<file path="src/rtl/pc_update_pkg.sv">
// Shared phase and sequencing constants for the PC commit path.
// Also used by the branch-decision register so both counters agree.
package pc_update_pkg;

    localparam int PHASE_W      = 4;
    localparam int PHASE_COUNT  = 10;
    localparam int SAMPLE_PHASE = 7;
    localparam int UPDATE_PHASE = 9;
    localparam int DECIDE_PHASE = 5;
    localparam int INSTR_BYTES  = 4;
    localparam int COUNT_W      = 8;

    typedef enum logic [1:0] {
        C_HOLD,
        C_FAULT,
        C_TAKEN,
        C_SEQ
    } commit_t;

    function automatic logic [PHASE_W-1:0] next_phase(
        input logic [PHASE_W-1:0] p
    );
        if (p == PHASE_W'(PHASE_COUNT - 1))
            return '0;
        return p + 1'b1;
    endfunction

endpackage

</file>
<file path="src/rtl/pc_update_if.sv">
// Bundle between the branch-decision register, pc_update and fetch.
// master drives the decision inputs; slave is the PC commit block.
interface pc_update_if
    import pc_update_pkg::*;
#(
    parameter int DATA_W = 32
);
    logic               branch_taken;
    logic [DATA_W-1:0]  offset;
    logic               halt;
    logic [DATA_W-1:0]  pc;
    logic [PHASE_W-1:0] phase;
    logic               fetch_strobe;
    logic [COUNT_W-1:0] taken_count;
    logic               misaligned;

    modport master (
        output branch_taken,
        output offset,
        output halt,
        input  pc,
        input  phase,
        input  fetch_strobe,
        input  taken_count,
        input  misaligned
    );

    modport slave (
        input  branch_taken,
        input  offset,
        input  halt,
        output pc,
        output phase,
        output fetch_strobe,
        output taken_count,
        output misaligned
    );
endinterface

</file>
<file path="src/rtl/pc_update_phase_counter.sv">
// Free-running mod-PHASE_COUNT counter with sample/update strobes.
// Never stalls; only reset brings it back to phase 0.
module phase_counter
    import pc_update_pkg::*;
(
    input  logic               clock,
    input  logic               reset,
    output logic [PHASE_W-1:0] phase,
    output logic               sample_hit,
    output logic               update_hit
);

    logic [PHASE_W-1:0] phase_q;

    always_ff @(posedge clock or posedge reset) begin
        if (reset)
            phase_q <= '0;
        else
            phase_q <= next_phase(phase_q);
    end

    assign phase      = phase_q;
    assign sample_hit = (phase_q == PHASE_W'(SAMPLE_PHASE));
    assign update_hit = (phase_q == PHASE_W'(UPDATE_PHASE));

endmodule

</file>
<file path="src/rtl/pc_update.sv">
// Samples the branch decision once per instruction and commits the
// next PC, with halt, sticky misalignment trap and fetch strobe.
module pc_update
    import pc_update_pkg::*;
#(
    parameter int                DATA_W   = 32,
    parameter logic [DATA_W-1:0] RESET_PC = '0
)(
    input  logic        clock,
    input  logic        reset,
    pc_update_if.slave  bus
);

    localparam logic [DATA_W-1:0] STEP  = DATA_W'(INSTR_BYTES);
    localparam logic [DATA_W-1:0] ALIGN = DATA_W'(INSTR_BYTES - 1);

    logic [PHASE_W-1:0] phase;
    logic               sample_hit;
    logic               update_hit;

    logic [DATA_W-1:0]  pc_q;
    logic [DATA_W-1:0]  target_q;
    logic               taken_q;
    logic               strobe_q;
    logic               mis_q;
    logic [COUNT_W-1:0] count_q;

    commit_t            commit;
    logic               target_bad;
    logic               advance;

    phase_counter u_phase (
        .clock      (clock),
        .reset      (reset),
        .phase      (phase),
        .sample_hit (sample_hit),
        .update_hit (update_hit)
    );

    assign target_bad = |(target_q & ALIGN);

    // Priority: halt, then the sticky trap, then the new fault check.
    always_comb begin
        commit = C_SEQ;
        if (bus.halt)
            commit = C_HOLD;
        else if (mis_q)
            commit = C_HOLD;
        else if (taken_q && target_bad)
            commit = C_FAULT;
        else if (taken_q)
            commit = C_TAKEN;
    end

    assign advance = update_hit &&
                     (commit == C_TAKEN || commit == C_SEQ);

    always_ff @(posedge clock or posedge reset) begin
        if (reset) begin
            pc_q     <= RESET_PC;
            target_q <= '0;
            taken_q  <= 1'b0;
            strobe_q <= 1'b0;
            mis_q    <= 1'b0;
            count_q  <= '0;
        end else begin
            strobe_q <= advance;
            if (sample_hit) begin
                taken_q  <= bus.branch_taken;
                target_q <= pc_q + bus.offset;
            end
            if (update_hit) begin
                unique case (commit)
                    C_HOLD: ;
                    C_FAULT: mis_q <= 1'b1;
                    C_TAKEN: begin
                        pc_q    <= target_q;
                        count_q <= count_q + 1'b1;
                    end
                    C_SEQ: pc_q <= pc_q + STEP;
                    default: ;
                endcase
            end
        end
    end

    assign bus.pc           = pc_q;
    assign bus.phase        = phase;
    assign bus.fetch_strobe = strobe_q;
    assign bus.taken_count  = count_q;
    assign bus.misaligned   = mis_q;

endmodule

</file>
<file path="src/flat_wrapper.sv">
// flat-port wrapper written by rule: the top's interface ports become plain ports
module pc_update_flat import pc_update_pkg::*;
#(
    parameter int                DATA_W   = 32,
    parameter logic [DATA_W-1:0] RESET_PC = '0
)
  (clock, reset, bus_branch_taken, bus_offset, bus_halt, bus_pc, bus_phase, bus_fetch_strobe, bus_taken_count, bus_misaligned);
  pc_update_if #(.DATA_W(DATA_W)) bus_i ();
  input  logic clock;
  input  logic reset;
  input wire logic [$bits(bus_i.branch_taken)-1:0] bus_branch_taken;
  input wire logic [$bits(bus_i.offset)-1:0] bus_offset;
  input wire logic [$bits(bus_i.halt)-1:0] bus_halt;
  output wire logic [$bits(bus_i.pc)-1:0] bus_pc;
  output wire logic [$bits(bus_i.phase)-1:0] bus_phase;
  output wire logic [$bits(bus_i.fetch_strobe)-1:0] bus_fetch_strobe;
  output wire logic [$bits(bus_i.taken_count)-1:0] bus_taken_count;
  output wire logic [$bits(bus_i.misaligned)-1:0] bus_misaligned;
  assign bus_i.branch_taken = bus_branch_taken;
  assign bus_i.offset = bus_offset;
  assign bus_i.halt = bus_halt;
  assign bus_pc = bus_i.pc;
  assign bus_phase = bus_i.phase;
  assign bus_fetch_strobe = bus_i.fetch_strobe;
  assign bus_taken_count = bus_i.taken_count;
  assign bus_misaligned = bus_i.misaligned;
  pc_update #(.DATA_W(DATA_W), .RESET_PC(RESET_PC)) u_core (.clock(clock), .reset(reset), .bus(bus_i));
endmodule
</file>
<file path="config.mk">
export PLATFORM = ihp-sg13g2
export DESIGN_NAME = pc_update_flat
export DESIGN_NICKNAME = d
export VERILOG_FILES = /design/src/rtl/pc_update_pkg.sv /design/src/rtl/pc_update_if.sv /design/src/rtl/pc_update_phase_counter.sv /design/src/rtl/pc_update.sv /design/src/flat_wrapper.sv
export SDC_FILE = /design/constraint.sdc
export NUM_CORES = 1
export LEC_CHECK = 0
export ABC_AREA = 0
export BUFFER_PORTS_ARGS = -buffer_cell sg13g2_buf_4
export CAP_MARGIN = 20
export CORE_ASPECT_RATIO = 0.6
export CORE_MARGIN = 20
export CORE_UTILIZATION = 53
export DETAILED_ROUTE_END_ITERATION = 10
export GPL_ROUTABILITY_DRIVEN = 0
export PLACE_DENSITY = 0.81
export SYNTH_ARGS = -nofsm -noshare
export SYNTH_HDL_FRONTEND = slang
export SYNTH_HIERARCHICAL = 1
export SYNTH_SLANG_ARGS = --single-unit
</file>
<file path="constraint.sdc">
create_clock -name clock -period 2.38 [get_ports clock]
set_input_delay 0.476 -clock clock [delete_from_list [all_inputs] [get_ports clock]]
set_output_delay 0.476 -clock clock [all_outputs]
set_load 0.02 [all_outputs]
</file>
==> results of run 1 <==
==> sequential cells by signal, summed over array words and instances (netlist names) <==
signal and count:
u_core/u_phase/phase 4, u_core/bus.taken_count 8, u_core/bus.misaligned 1, u_core/bus.fetch_strobe 1, u_core/bus.pc 32, u_core/taken_q 1, u_core/target_q 32
==> what timing repair did <==
| item | CTS | global route |
|---|---|---|
| setup buffers | 0 | 7 |
| setup endpoints to repair | 0 | 7 |
| resized for setup | 0 | 9 |
==> through the flow <==
| stage | instances | power [W] | hold WS [ns] | worst slack, ns | utilization |
|---|---|---|---|---|---|
| after global placement | 839 | 0.00208 | 0.274 | -0.00697 | 0.639 |
| after global routing | 864 | 0.00362 | 0.302 | -0.0155 | 0.686 |
| after floorplan | 695 | 0.00198 | 0.266 | -0.0824 | - |
| after CTS | 857 | 0.00354 | 0.293 | 0.0411 | 0.681 |
| final | 864 | 0.00353 | 0.289 | 0.0996 | 0.686 |
| after detailed placement | 839 | 0.00209 | 0.285 | -0.141 | 0.639 |
==> routing by layer <==
layer	GRT usage	part of all wire
Metal3	0.168	0.50
Metal5	0	0.0016
Metal2	0.215	0.46
Metal4	0.00168	0.045
==> where the power goes <==
| group | switching (W) | internal, W | total [W] |
|---|---|---|---|
| combinational | 0.000135 | 0.000127 | 0.000263 |
| clock | 0.000437 | 0.00101 | 0.00144 |
| sequential | 0.0000220 | 0.00180 | 0.00182 |
==> cell type report <==
cell class | count | area (sq um) | share of cell area
Sequential cell | 79 | 3880 | 0.312
Multi-Input combinational cell | 521 | 5400 | 0.435
Timing Repair Buffer | 208 | 2170 | 0.175
Clock inverter | 1 | 5.44 | 0.000439
Clock buffer | 17 | 749 | 0.0604
Inverter | 38 | 209 | 0.0168
==> cell families (layout without fill, tap and decap cells) <==
logic type,after synthesis,count (layout),share of synthesized area
AO/OA/AOI/OAI,204,204,0.204
XOR/XNOR,68,68,0.0986
buffers and inverters,95,264,0.0763
flip-flops,79,79,0.387
multiplexers,13,13,0.0238
AND/OR/NAND/NOR,236,236,0.211
==> final timing paths <==
check	startpoint	to	slack [ns]	depth (start not counted)
max	u_core/bus.pc[5]$_DFFE_PP0P_	u_core/bus.pc[31]$_DFFE_PP0P_	0.1	12
min	u_core/bus.taken_count[7]$_DFFE_PP0P_	u_core/bus.taken_count[7]$_DFFE_PP0P_	0.29	1
max reg2reg	u_core/bus.pc[5]$_DFFE_PP0P_	u_core/bus.pc[31]$_DFFE_PP0P_	0.1	12
min reg2reg	u_core/bus.taken_count[7]$_DFFE_PP0P_	u_core/bus.taken_count[7]$_DFFE_PP0P_	0.29	1
max in group asynchronous	reset	u_core/target_q[20]$_DFFE_PP0P_	1.22	4
min in group asynchronous	reset	u_core/u_phase/phase[2]$_DFF_PP0_	0.45	2
==> layout by cell type (no fill, tap or decap), types with 2 or more instances in the layout <==
| cell type | n |
|---|---|
| nor4_2 | 3 |
| and4_2 | 2 |
| nand2b_1 | 8 |
| xnor2_1 | 45 |
| or4_1 | 3 |
| inv_1 | 38 |
| a21oi_1 | 66 |
| buf_2 | 7 |
| nand3b_1 | 6 |
| nor2b_1 | 7 |
| mux2_1 | 12 |
| nand3_1 | 22 |
| or3_1 | 4 |
| and2_1 | 22 |
| nor2_1 | 57 |
| a221oi_1 | 10 |
| dfrbpq_2 | 3 |
| a21o_1 | 23 |
| and3_1 | 7 |
| or2_1 | 18 |
| buf_4 | 82 |
| dfrbpq_1 | 76 |
| buf_8 | 4 |
| a22oi_1 | 26 |
| nor4_1 | 2 |
| xor2_1 | 23 |
| buf_1 | 116 |
| and4_1 | 5 |
| nand4_1 | 6 |
| nand2_1 | 50 |
| nor3_1 | 11 |
| buf_16 | 16 |
| o21ai_1 | 78 |
==> impl_metrics.ini, run 1 <==
[clock_tree]
cts-root-buf = buf_8
cts.path.max_buffers = 2
numClockSinks = 79
hold_buffers = 0
cts_buffers = 17
htreeDepth = 4
clkTransAtPathRegs_ns = 0.03
cts_tree = done
insertion_delay_ns = 0.30

[drt]
antenna_left = 0
drc = 0
drt_iter0_drc = 463
wl_metal3_mm = 11.4
via_per_inst = 6.50
routedWlPerCell_um = 26.6
vias = 5615
metal4_wirelength_mm = 1.03
firstDrtPassIters = 5
finalWirelength_mm = 23.0
wl_metal2_mm = 10.5

[yosys]
synth_nets = 731
ys_top_cells_by_count = dfrbpq_1 (79), o21ai_1 (78), a21oi_1 (66)
synthDominantCellAreaShare = 0.387
synth.most_common_cell = dfrbpq_1
synth_seq_area_share = 0.387
synth_cell_types = 37
synthesis.area_sq_mm = 0.0100
ys_top_cells_by_area = dfrbpq_1 (39%), o21ai_1 (7.1%), xnor2_1 (6.5%)
yosysWarnings = 5
synthCells = 695
synth-main-ff-cell = dfrbpq_1
ys_ff_latch = 79
yosys.area.top_type = dfrbpq_1
synth.avg_cell_area_sq_um = 14.4

[placement]
placed_cell_area_sq_mm = 0.0116
place_hpwl_mm = 18.0
port_buffers = 81

[setup_path]
worstPathMaxFanout = 8
cp-start-kind = flip-flop
slowest_delay_ns = 0.24
worstPathRequired_ns = 2.55
crit_type = reg -> reg
crit_family = simple AND/OR/NAND/NOR gates
arrival_ns = 2.45
path_cells = and4_1, nand4_1, nor4_2, and2_1, and3_2, and4_2, and2_1, and4_2, nand3_1, or2_1, o21ai_1, a21oi_1
end_kind = flip-flop
worst_path_max_delay_cell = nor4_2
crit_buf_inv = 0

[sta]
fin_setup_tns_ns = 0
drv_fanout = 1
setup_viol = 0
fin_worst_skew_ns = 0.00432
finalMaxSlewViolations = 0
relSlewSlack = 0.725
timing.final.crit_share = 0.958
hold_viol = 0
fmax_mhz = 439
worst_pin_slew_ns = 0.689
period_minus_slack_ns = 2.28

[power]
pwr_density_cell_mw_per_mm2 = 284
power.leakage_nw = 444
peakVddDrop_v = 0.0128

[floorplanning]
die-area_sq_mm = 0.0318
nWellTaps = 0
coreArea_sq_mm = 0.0181
dieHeight_um = 146
start_util = 0.554
rows = 27
fp.dieW_um = 217
io_pins = 82

[run]
cap_violations = 0

[global_routing]
grt_pass1_vias = 5616
overflow = 0
grt_max_degree = 17
grt_pass1_wl_mm = 35.3
antenna_found_initial = 0
gr-usage-all-layers = 0.0949

[final_layout]
n_fill_cell = 872
nets = 901
n_antenna_cell = 0
syn2layout_area_growth_pct = 24.0
stdcell_area_sq_mm = 0.0124
drive_gt1_frac = 0.142

[run_status]
violations = max-fanout violations
status = complete, but fails checks

[min_path]
hold_class = reg -> reg
Power figures use the tool's default switching activity.
==> run 2, diff against run 1 <==
BUFFER_PORTS_ARGS = unset   (was -buffer_cell sg13g2_buf_4)
CELL_PAD_IN_SITES_DETAIL_PLACEMENT = 0   (was unset)
CELL_PAD_IN_SITES_GLOBAL_PLACEMENT = 2   (was unset)
CORE_UTILIZATION = 37   (was 53)
DONT_BUFFER_PORTS = 1   (was unset)
==> run 2 against run 1 <==
  * The flow still finishes with violations (max-fanout violations)
  * Setup slack got worse by 0.0019 ns
  * Routed wire length rose by 0.83%
  * Critical endpoint is now u_core/target_q[29]$_DFFE_PP0P_
  * Core utilization fell by 24 points
  * Die area rose by 33%
  * Clock power barely moved
  * Via count fell by 6.4%
  * Count of clock-buffer cells in the layout did not move
==> impl_metrics.ini, run 2 (synthesis results as in run 1) <==
[drt]
drc = 0
finalWirelength_mm = 23.2
routedWlPerCell_um = 29.1
firstDrtPassIters = 4
antenna_left = 0
via_per_inst = 6.59
drt_iter0_drc = 294
vias = 5255

[sta]
timing.final.crit_share = 0.959
setup_viol = 0
hold_viol = 0
period_minus_slack_ns = 2.28
fin_worst_skew_ns = 0.00404
drv_fanout = 1
fmax_mhz = 438
finalMaxSlewViolations = 0
whs_ns = 0.287
fin_setup_tns_ns = 0
grt_setup_unrepaired = true
relSlewSlack = 0.742
worst_pin_slew_ns = 0.648

[clock_tree]
clkTransAtPathRegs_ns = 0.03
cts-root-buf = buf_8
cts_tree = done
cts.path.max_buffers = 2
insertion_delay_ns = 0.30
numClockSinks = 79
cts_buffers = 17
htreeDepth = 4

[final_layout]
nets = 834
n_antenna_cell = 0
n_fill_cell = 1565
drive_gt1_frac = 0.0577
final_cell_mix = buf_1 (129), o21ai_1 (78), dfrbpq_1 (77), a21oi_1 (65), nor2_1 (57)
final_common_cell = buf_1
syn2layout_area_growth_pct = 13.2
utilization = 0.442

[setup_path]
reg2reg_depth = 16
worstPathRequired_ns = 2.56
regToRegSetupSlack_ns = 0.1
reg2reg_from = u_core/bus.pc[4]$_DFFE_PP0P_
end_kind = flip-flop
arrival_ns = 2.46
cp-start-kind = flip-flop
timing.rr.end = u_core/target_q[29]$_DFFE_PP0P_
crit_type = reg -> reg
worstPathMaxFanout = 8

[power]
peakVddDrop_v = 0.00883
power.total_w = 0.00348
seqPwrFrac = 0.523
clock_power_share = 0.418
combPwrFrac = 0.059
switching_share = 0.166
internal_power_w = 0.00290
power.leakage_nw = 952
switchingPower_w = 0.000578
pwr_density_cell_mw_per_mm2 = 307

[floorplanning]
start_util = 0.391
coreArea_sq_mm = 0.0256
die-area_sq_mm = 0.0422
nWellTaps = 0
io_pins = 82
rows = 32
dieHeight_um = 167
fp.dieW_um = 252

[run_status]
status = complete, but fails checks
violations = max-fanout violations

[min_path]
hp-start = bus_branch_taken
hold_class = in -> reg
min_path_cells = 2
hold_path_end = u_core/taken_q$_DFFE_PP0P_

[run]
cap_violations = 0

[global_routing]
gr-usage-all-layers = 0.0727
antenna_found_initial = 0
grt_pass1_wl_mm = 35.7
grt_pass1_vias = 5274
overflow = 0
grt_max_degree = 17

[placement]
port_buffers = 0
place_hpwl_mm = 18.8
==> run 2: cell count changes in the layout (fill, tap and decap cells not counted), sizes merged <==
cell,previous run,this run
buf,225,158
==> run 2: routing by layer <==
layer	GRT usage	vias to the layer above	routed length, um
Metal1	-	2654	-
Metal3	0.136	111	12000
Metal4	0	2	367
Metal5	0	-	72
Metal2	0.157	2488	10800
==> run 2: worst max path at each step <==
| stage | startpoint | to | slack [ns] | cells past startpoint |
|---|---|---|---|---|
| 4_1_cts | u_core/bus.pc[4]$_DFFE_PP0P_ | u_core/target_q[31]$_DFFE_PP0P_ | 0.004 | 14 |
| 5_1_grt | u_core/bus.pc[4]$_DFFE_PP0P_ | u_core/target_q[30]$_DFFE_PP0P_ | -0.12 | 15 |
| 6_report | u_core/bus.pc[4]$_DFFE_PP0P_ | u_core/target_q[29]$_DFFE_PP0P_ | 0.1 | 16 |
| 3_5_place_dp | bus_offset[4] | u_core/target_q[31]$_DFFE_PP0P_ | -0.21 | 14 |
| 2_1_floorplan | u_core/bus.pc[2]$_DFFE_PP0P_ | u_core/bus.pc[31]$_DFFE_PP0P_ | -0.08 | 18 |
| 3_3_place_gp | bus_offset[14] | u_core/target_q[29]$_DFFE_PP0P_ | -0.13 | 14 |
==> run 2: area by class of cell <==
type | instances | area [sq um] | area share
clock inverters | 1 | 5.44 | 0.000481
clock buffers | 17 | 749 | 0.0662
inverters | 38 | 209 | 0.0184
multi-input cells | 521 | 5430 | 0.479
flip-flops and latches | 79 | 3870 | 0.342
repair buffers | 141 | 1070 | 0.0940
==> run 2: through the flow <==
| step | std cells | setup WS, ns | cell area (sq um) |
|---|---|---|---|
| 2_1_floorplan | 695 | -0.0824 | 10100 |
| 3_3_place_gp | 763 | -0.128 | 10400 |
| 3_5_place_dp | 765 | -0.209 | 10400 |
| 4_1_cts | 784 | 0.00361 | 11200 |
| 6_report | 797 | 0.0976 | 11300 |
| 5_1_grt | 797 | -0.120 | 11300 |
==> run 2: critical path: stages (launching register included) <==
cell and delay [ns]:
dfrbpq_2 0.21, o21ai_1 0.12, a21oi_1 0.09, a221oi_1 0.22, buf_2 0.14, buf_1 0.08, nor2_1 0.05, a21oi_1 0.12
nor4_2 0.08, buf_2 0.10, o21ai_1 0.12, and4_1 0.20, nor3_2 0.05, a221oi_1 0.23, buf_1 0.14, xnor2_1 0.10
mux2_1 0.10
==> run 2: what timing repair did <==
action | CTS | global route
endpoints found under the setup margin | 1 | 8
setup buffers | 1 | 13
pin swaps | 1 | 15
resized for setup | 0 | 10
hold buffers | 0 | 0
==> run 2: power by group through the flow <==
stage / clock (W) / combinational (W) / sequential, W
2_1_floorplan: 0 / 0.000153 / 0.00183
3_3_place_gp: 0 / 0.000197 / 0.00183
3_5_place_dp: 0 / 0.000201 / 0.00183
4_1_cts: 0.00147 / 0.000203 / 0.00182
5_1_grt: 0.00152 / 0.000230 / 0.00182
6_report: 0.00145 / 0.000207 / 0.00182
==> run 3, diff against run 2 <==
CORE_ASPECT_RATIO = unset   (was 0.6)
PLACE_DENSITY = unset   (was 0.81)
PLACE_DENSITY_LB_ADDON = 0.1   (was unset)
==> run 3 against run 2 <==
  * The run still ends with max-fanout violations unresolved
  * Via count shrank 4.4%
  * Die area down 1.0%
  * Sequential cell count unchanged
  * Critical path type unchanged
  * Largest power group unchanged
  * Hold slack got worse by 0.0035 ns
  * Core utilization fell by 0.65 points
  * Sequential share of layout area shrank 0.082 points
  * Register-to-register slack better by 0.05 ns
  * Cell count is 0.13% higher
  * Power is 0.56% lower
  * Setup slack better by 0.047 ns
  * Critical path depth decreased by 2
==> impl_metrics.ini, run 3 (synthesis results as in run 1) <==
[final_layout]
stdcell_count = 798
n_fill_cell = 1624
stdcell_area_sq_mm = 0.0114
nets = 835
regArea_sq_mm = 0.00388
multi_input_area_sq_mm = 0.00542
final_cell_mix = buf_1 (127), o21ai_1 (78), dfrbpq_1 (76), a21oi_1 (66), nor2_1 (56)
final_common_cell = buf_1
n_antenna_cell = 0
syn2layout_area_growth_pct = 13.5
drive_gt1_frac = 0.0639

[setup_path]
arrival_ns = 2.40
end_kind = flip-flop
reg2reg_depth = 14
crit_family = simple AND/OR/NAND/NOR gates
critPathMostFrequentCell = and4_2
cp-start-kind = flip-flop
crit_type = reg -> reg
worstPathMaxFanout = 5
crit_buf_inv = 2
worst_path_max_delay_cell = dfrbpq_2
reg2reg_from = u_core/bus.pc[4]$_DFFE_PP0P_
timing.rr.end = u_core/bus.pc[31]$_DFFE_PP0P_
regToRegSetupSlack_ns = 0.15
path_cells = buf_8, and4_1, nand4_1, buf_2, nor4_2, and2_1, and3_2, and4_2, and2_2, and4_2, nand3_1, or2_1, o21ai_1, a21oi_1
worstPathRequired_ns = 2.55
slowest_delay_ns = 0.22

[global_routing]
gr-usage-all-layers = 0.0722
antenna_found_initial = 0
grt_pass1_wl_mm = 34.7
grt_max_degree = 17
overflow = 0
grt_pass1_vias = 5215

[run_status]
status = complete, but fails checks
violations = max-fanout violations

[clock_tree]
insertion_delay_ns = 0.29
cts_buffers = 17
clkTransAtPathRegs_ns = 0.03
htreeDepth = 4
numClockSinks = 79
cts.path.max_buffers = 2
cts_tree = done
cts-root-buf = buf_8

[drt]
drc = 0
via_per_inst = 6.30
routedWlPerCell_um = 27.9
vias = 5024
metal4_wirelength_um = 393
wl_metal3_mm = 9.87
wl_metal2_mm = 12.0
antenna_left = 0
finalWirelength_mm = 22.2
drt_iter0_drc = 220
firstDrtPassIters = 4

[sta]
finalMaxSlewViolations = 0
relSlewSlack = 0.891
period_minus_slack_ns = 2.23
fin_worst_skew_ns = 0.00606
timing.final.crit_share = 0.939
setup_viol = 0
worst_pin_slew_ns = 0.274
hold_viol = 0
whs_ns = 0.283
grt_setup_unrepaired = false
drv_fanout = 1
fmax_mhz = 447
fin_ws_ns = 0.145

[power]
switching_share = 0.161
combPwrFrac = 0.059
pwr_density_cell_mw_per_mm2 = 305
power.leakage_nw = 976
internal_power_w = 0.00290
clock_power_share = 0.416
peakVddDrop_v = 0.00348
switchingPower_w = 0.000556
seqPwrFrac = 0.525

[floorplanning]
coreArea_sq_mm = 0.0261
rows = 42
io_pins = 82
start_util = 0.384
die-area_sq_mm = 0.0418
dieHeight_um = 204
fp.dieW_um = 204
nWellTaps = 0

[placement]
dp_cells = 762
port_buffers = 0
place_hpwl_mm = 18.0
placed_cell_area_sq_mm = 0.0104
place_ws_ns = -0.183

[min_path]
hold_class = in -> reg
min_path_cells = 2
hold_path_end = u_core/taken_q$_DFFE_PP0P_
hp-start = bus_branch_taken

[run]
cap_violations = 0
==> run 3: worst max-delay path by stage <==
stage / start / end / slack, ns / depth (start not counted)
after floorplan: u_core/bus.pc[2]$_DFFE_PP0P_ / u_core/bus.pc[31]$_DFFE_PP0P_ / -0.08 / 18
after CTS: u_core/bus.pc[4]$_DFFE_PP0P_ / u_core/bus.pc[31]$_DFFE_PP0P_ / 0.009 / 13
after global routing: u_core/bus.pc[5]$_DFFE_PP0P_ / u_core/target_q[31]$_DFFE_PP0P_ / 0.004 / 15
after global placement: bus_offset[4] / u_core/target_q[31]$_DFFE_PP0P_ / -0.11 / 12
final: u_core/bus.pc[4]$_DFFE_PP0P_ / u_core/bus.pc[31]$_DFFE_PP0P_ / 0.15 / 14
after detailed placement: bus_offset[14] / u_core/target_q[30]$_DFFE_PP0P_ / -0.18 / 13
==> run 3: layout make-up <==
cell class              instances  share of cell area
flip-flops and latches         79               0.341
clock inverters                 1            0.000479
clock buffers                  17              0.0660
multi-input cells             521               0.477
repair buffers                142              0.0969
inverters                      38              0.0184
==> run 3: repair_timing <==
item | CTS | global route
hold buffers | 0 | 0
setup buffers | 9 | 11
cloned | 0 | 0
pin swaps | 2 | 14
gates resized for setup | 5 | 13
setup endpoints to repair | 1 | 10
==> run 3: metrics by stage <==
stage | TNS [ns] | power, W | util
5_1_grt | 0 | 0.00357 | 0.436
4_1_cts | 0 | 0.00349 | 0.431
6_report | 0 | 0.00346 | 0.436
3_5_place_dp | -0.436 | 0.00203 | 0.398
3_3_place_gp | -0.253 | 0.00203 | 0.398
2_1_floorplan | -0.119 | 0.00198 | -
==> run 3: power by group through the flow <==
stage               registers (W)  logic, W  clock network, W
floorplan                 0.00183  0.000153                 0
global placement          0.00183  0.000199                 0
detailed placement        0.00183  0.000201                 0
CTS                       0.00182  0.000202           0.00147
global route              0.00182  0.000231           0.00152
finish                    0.00182  0.000205           0.00144
==> run 3: metal layers <==
layer   share of wire  up-vias  global-route usage
Metal5              0        -                   0
Metal1              -     2654                   -
Metal3           0.44       65               0.117
Metal4          0.018        0                   0
Metal2           0.54     2305               0.179
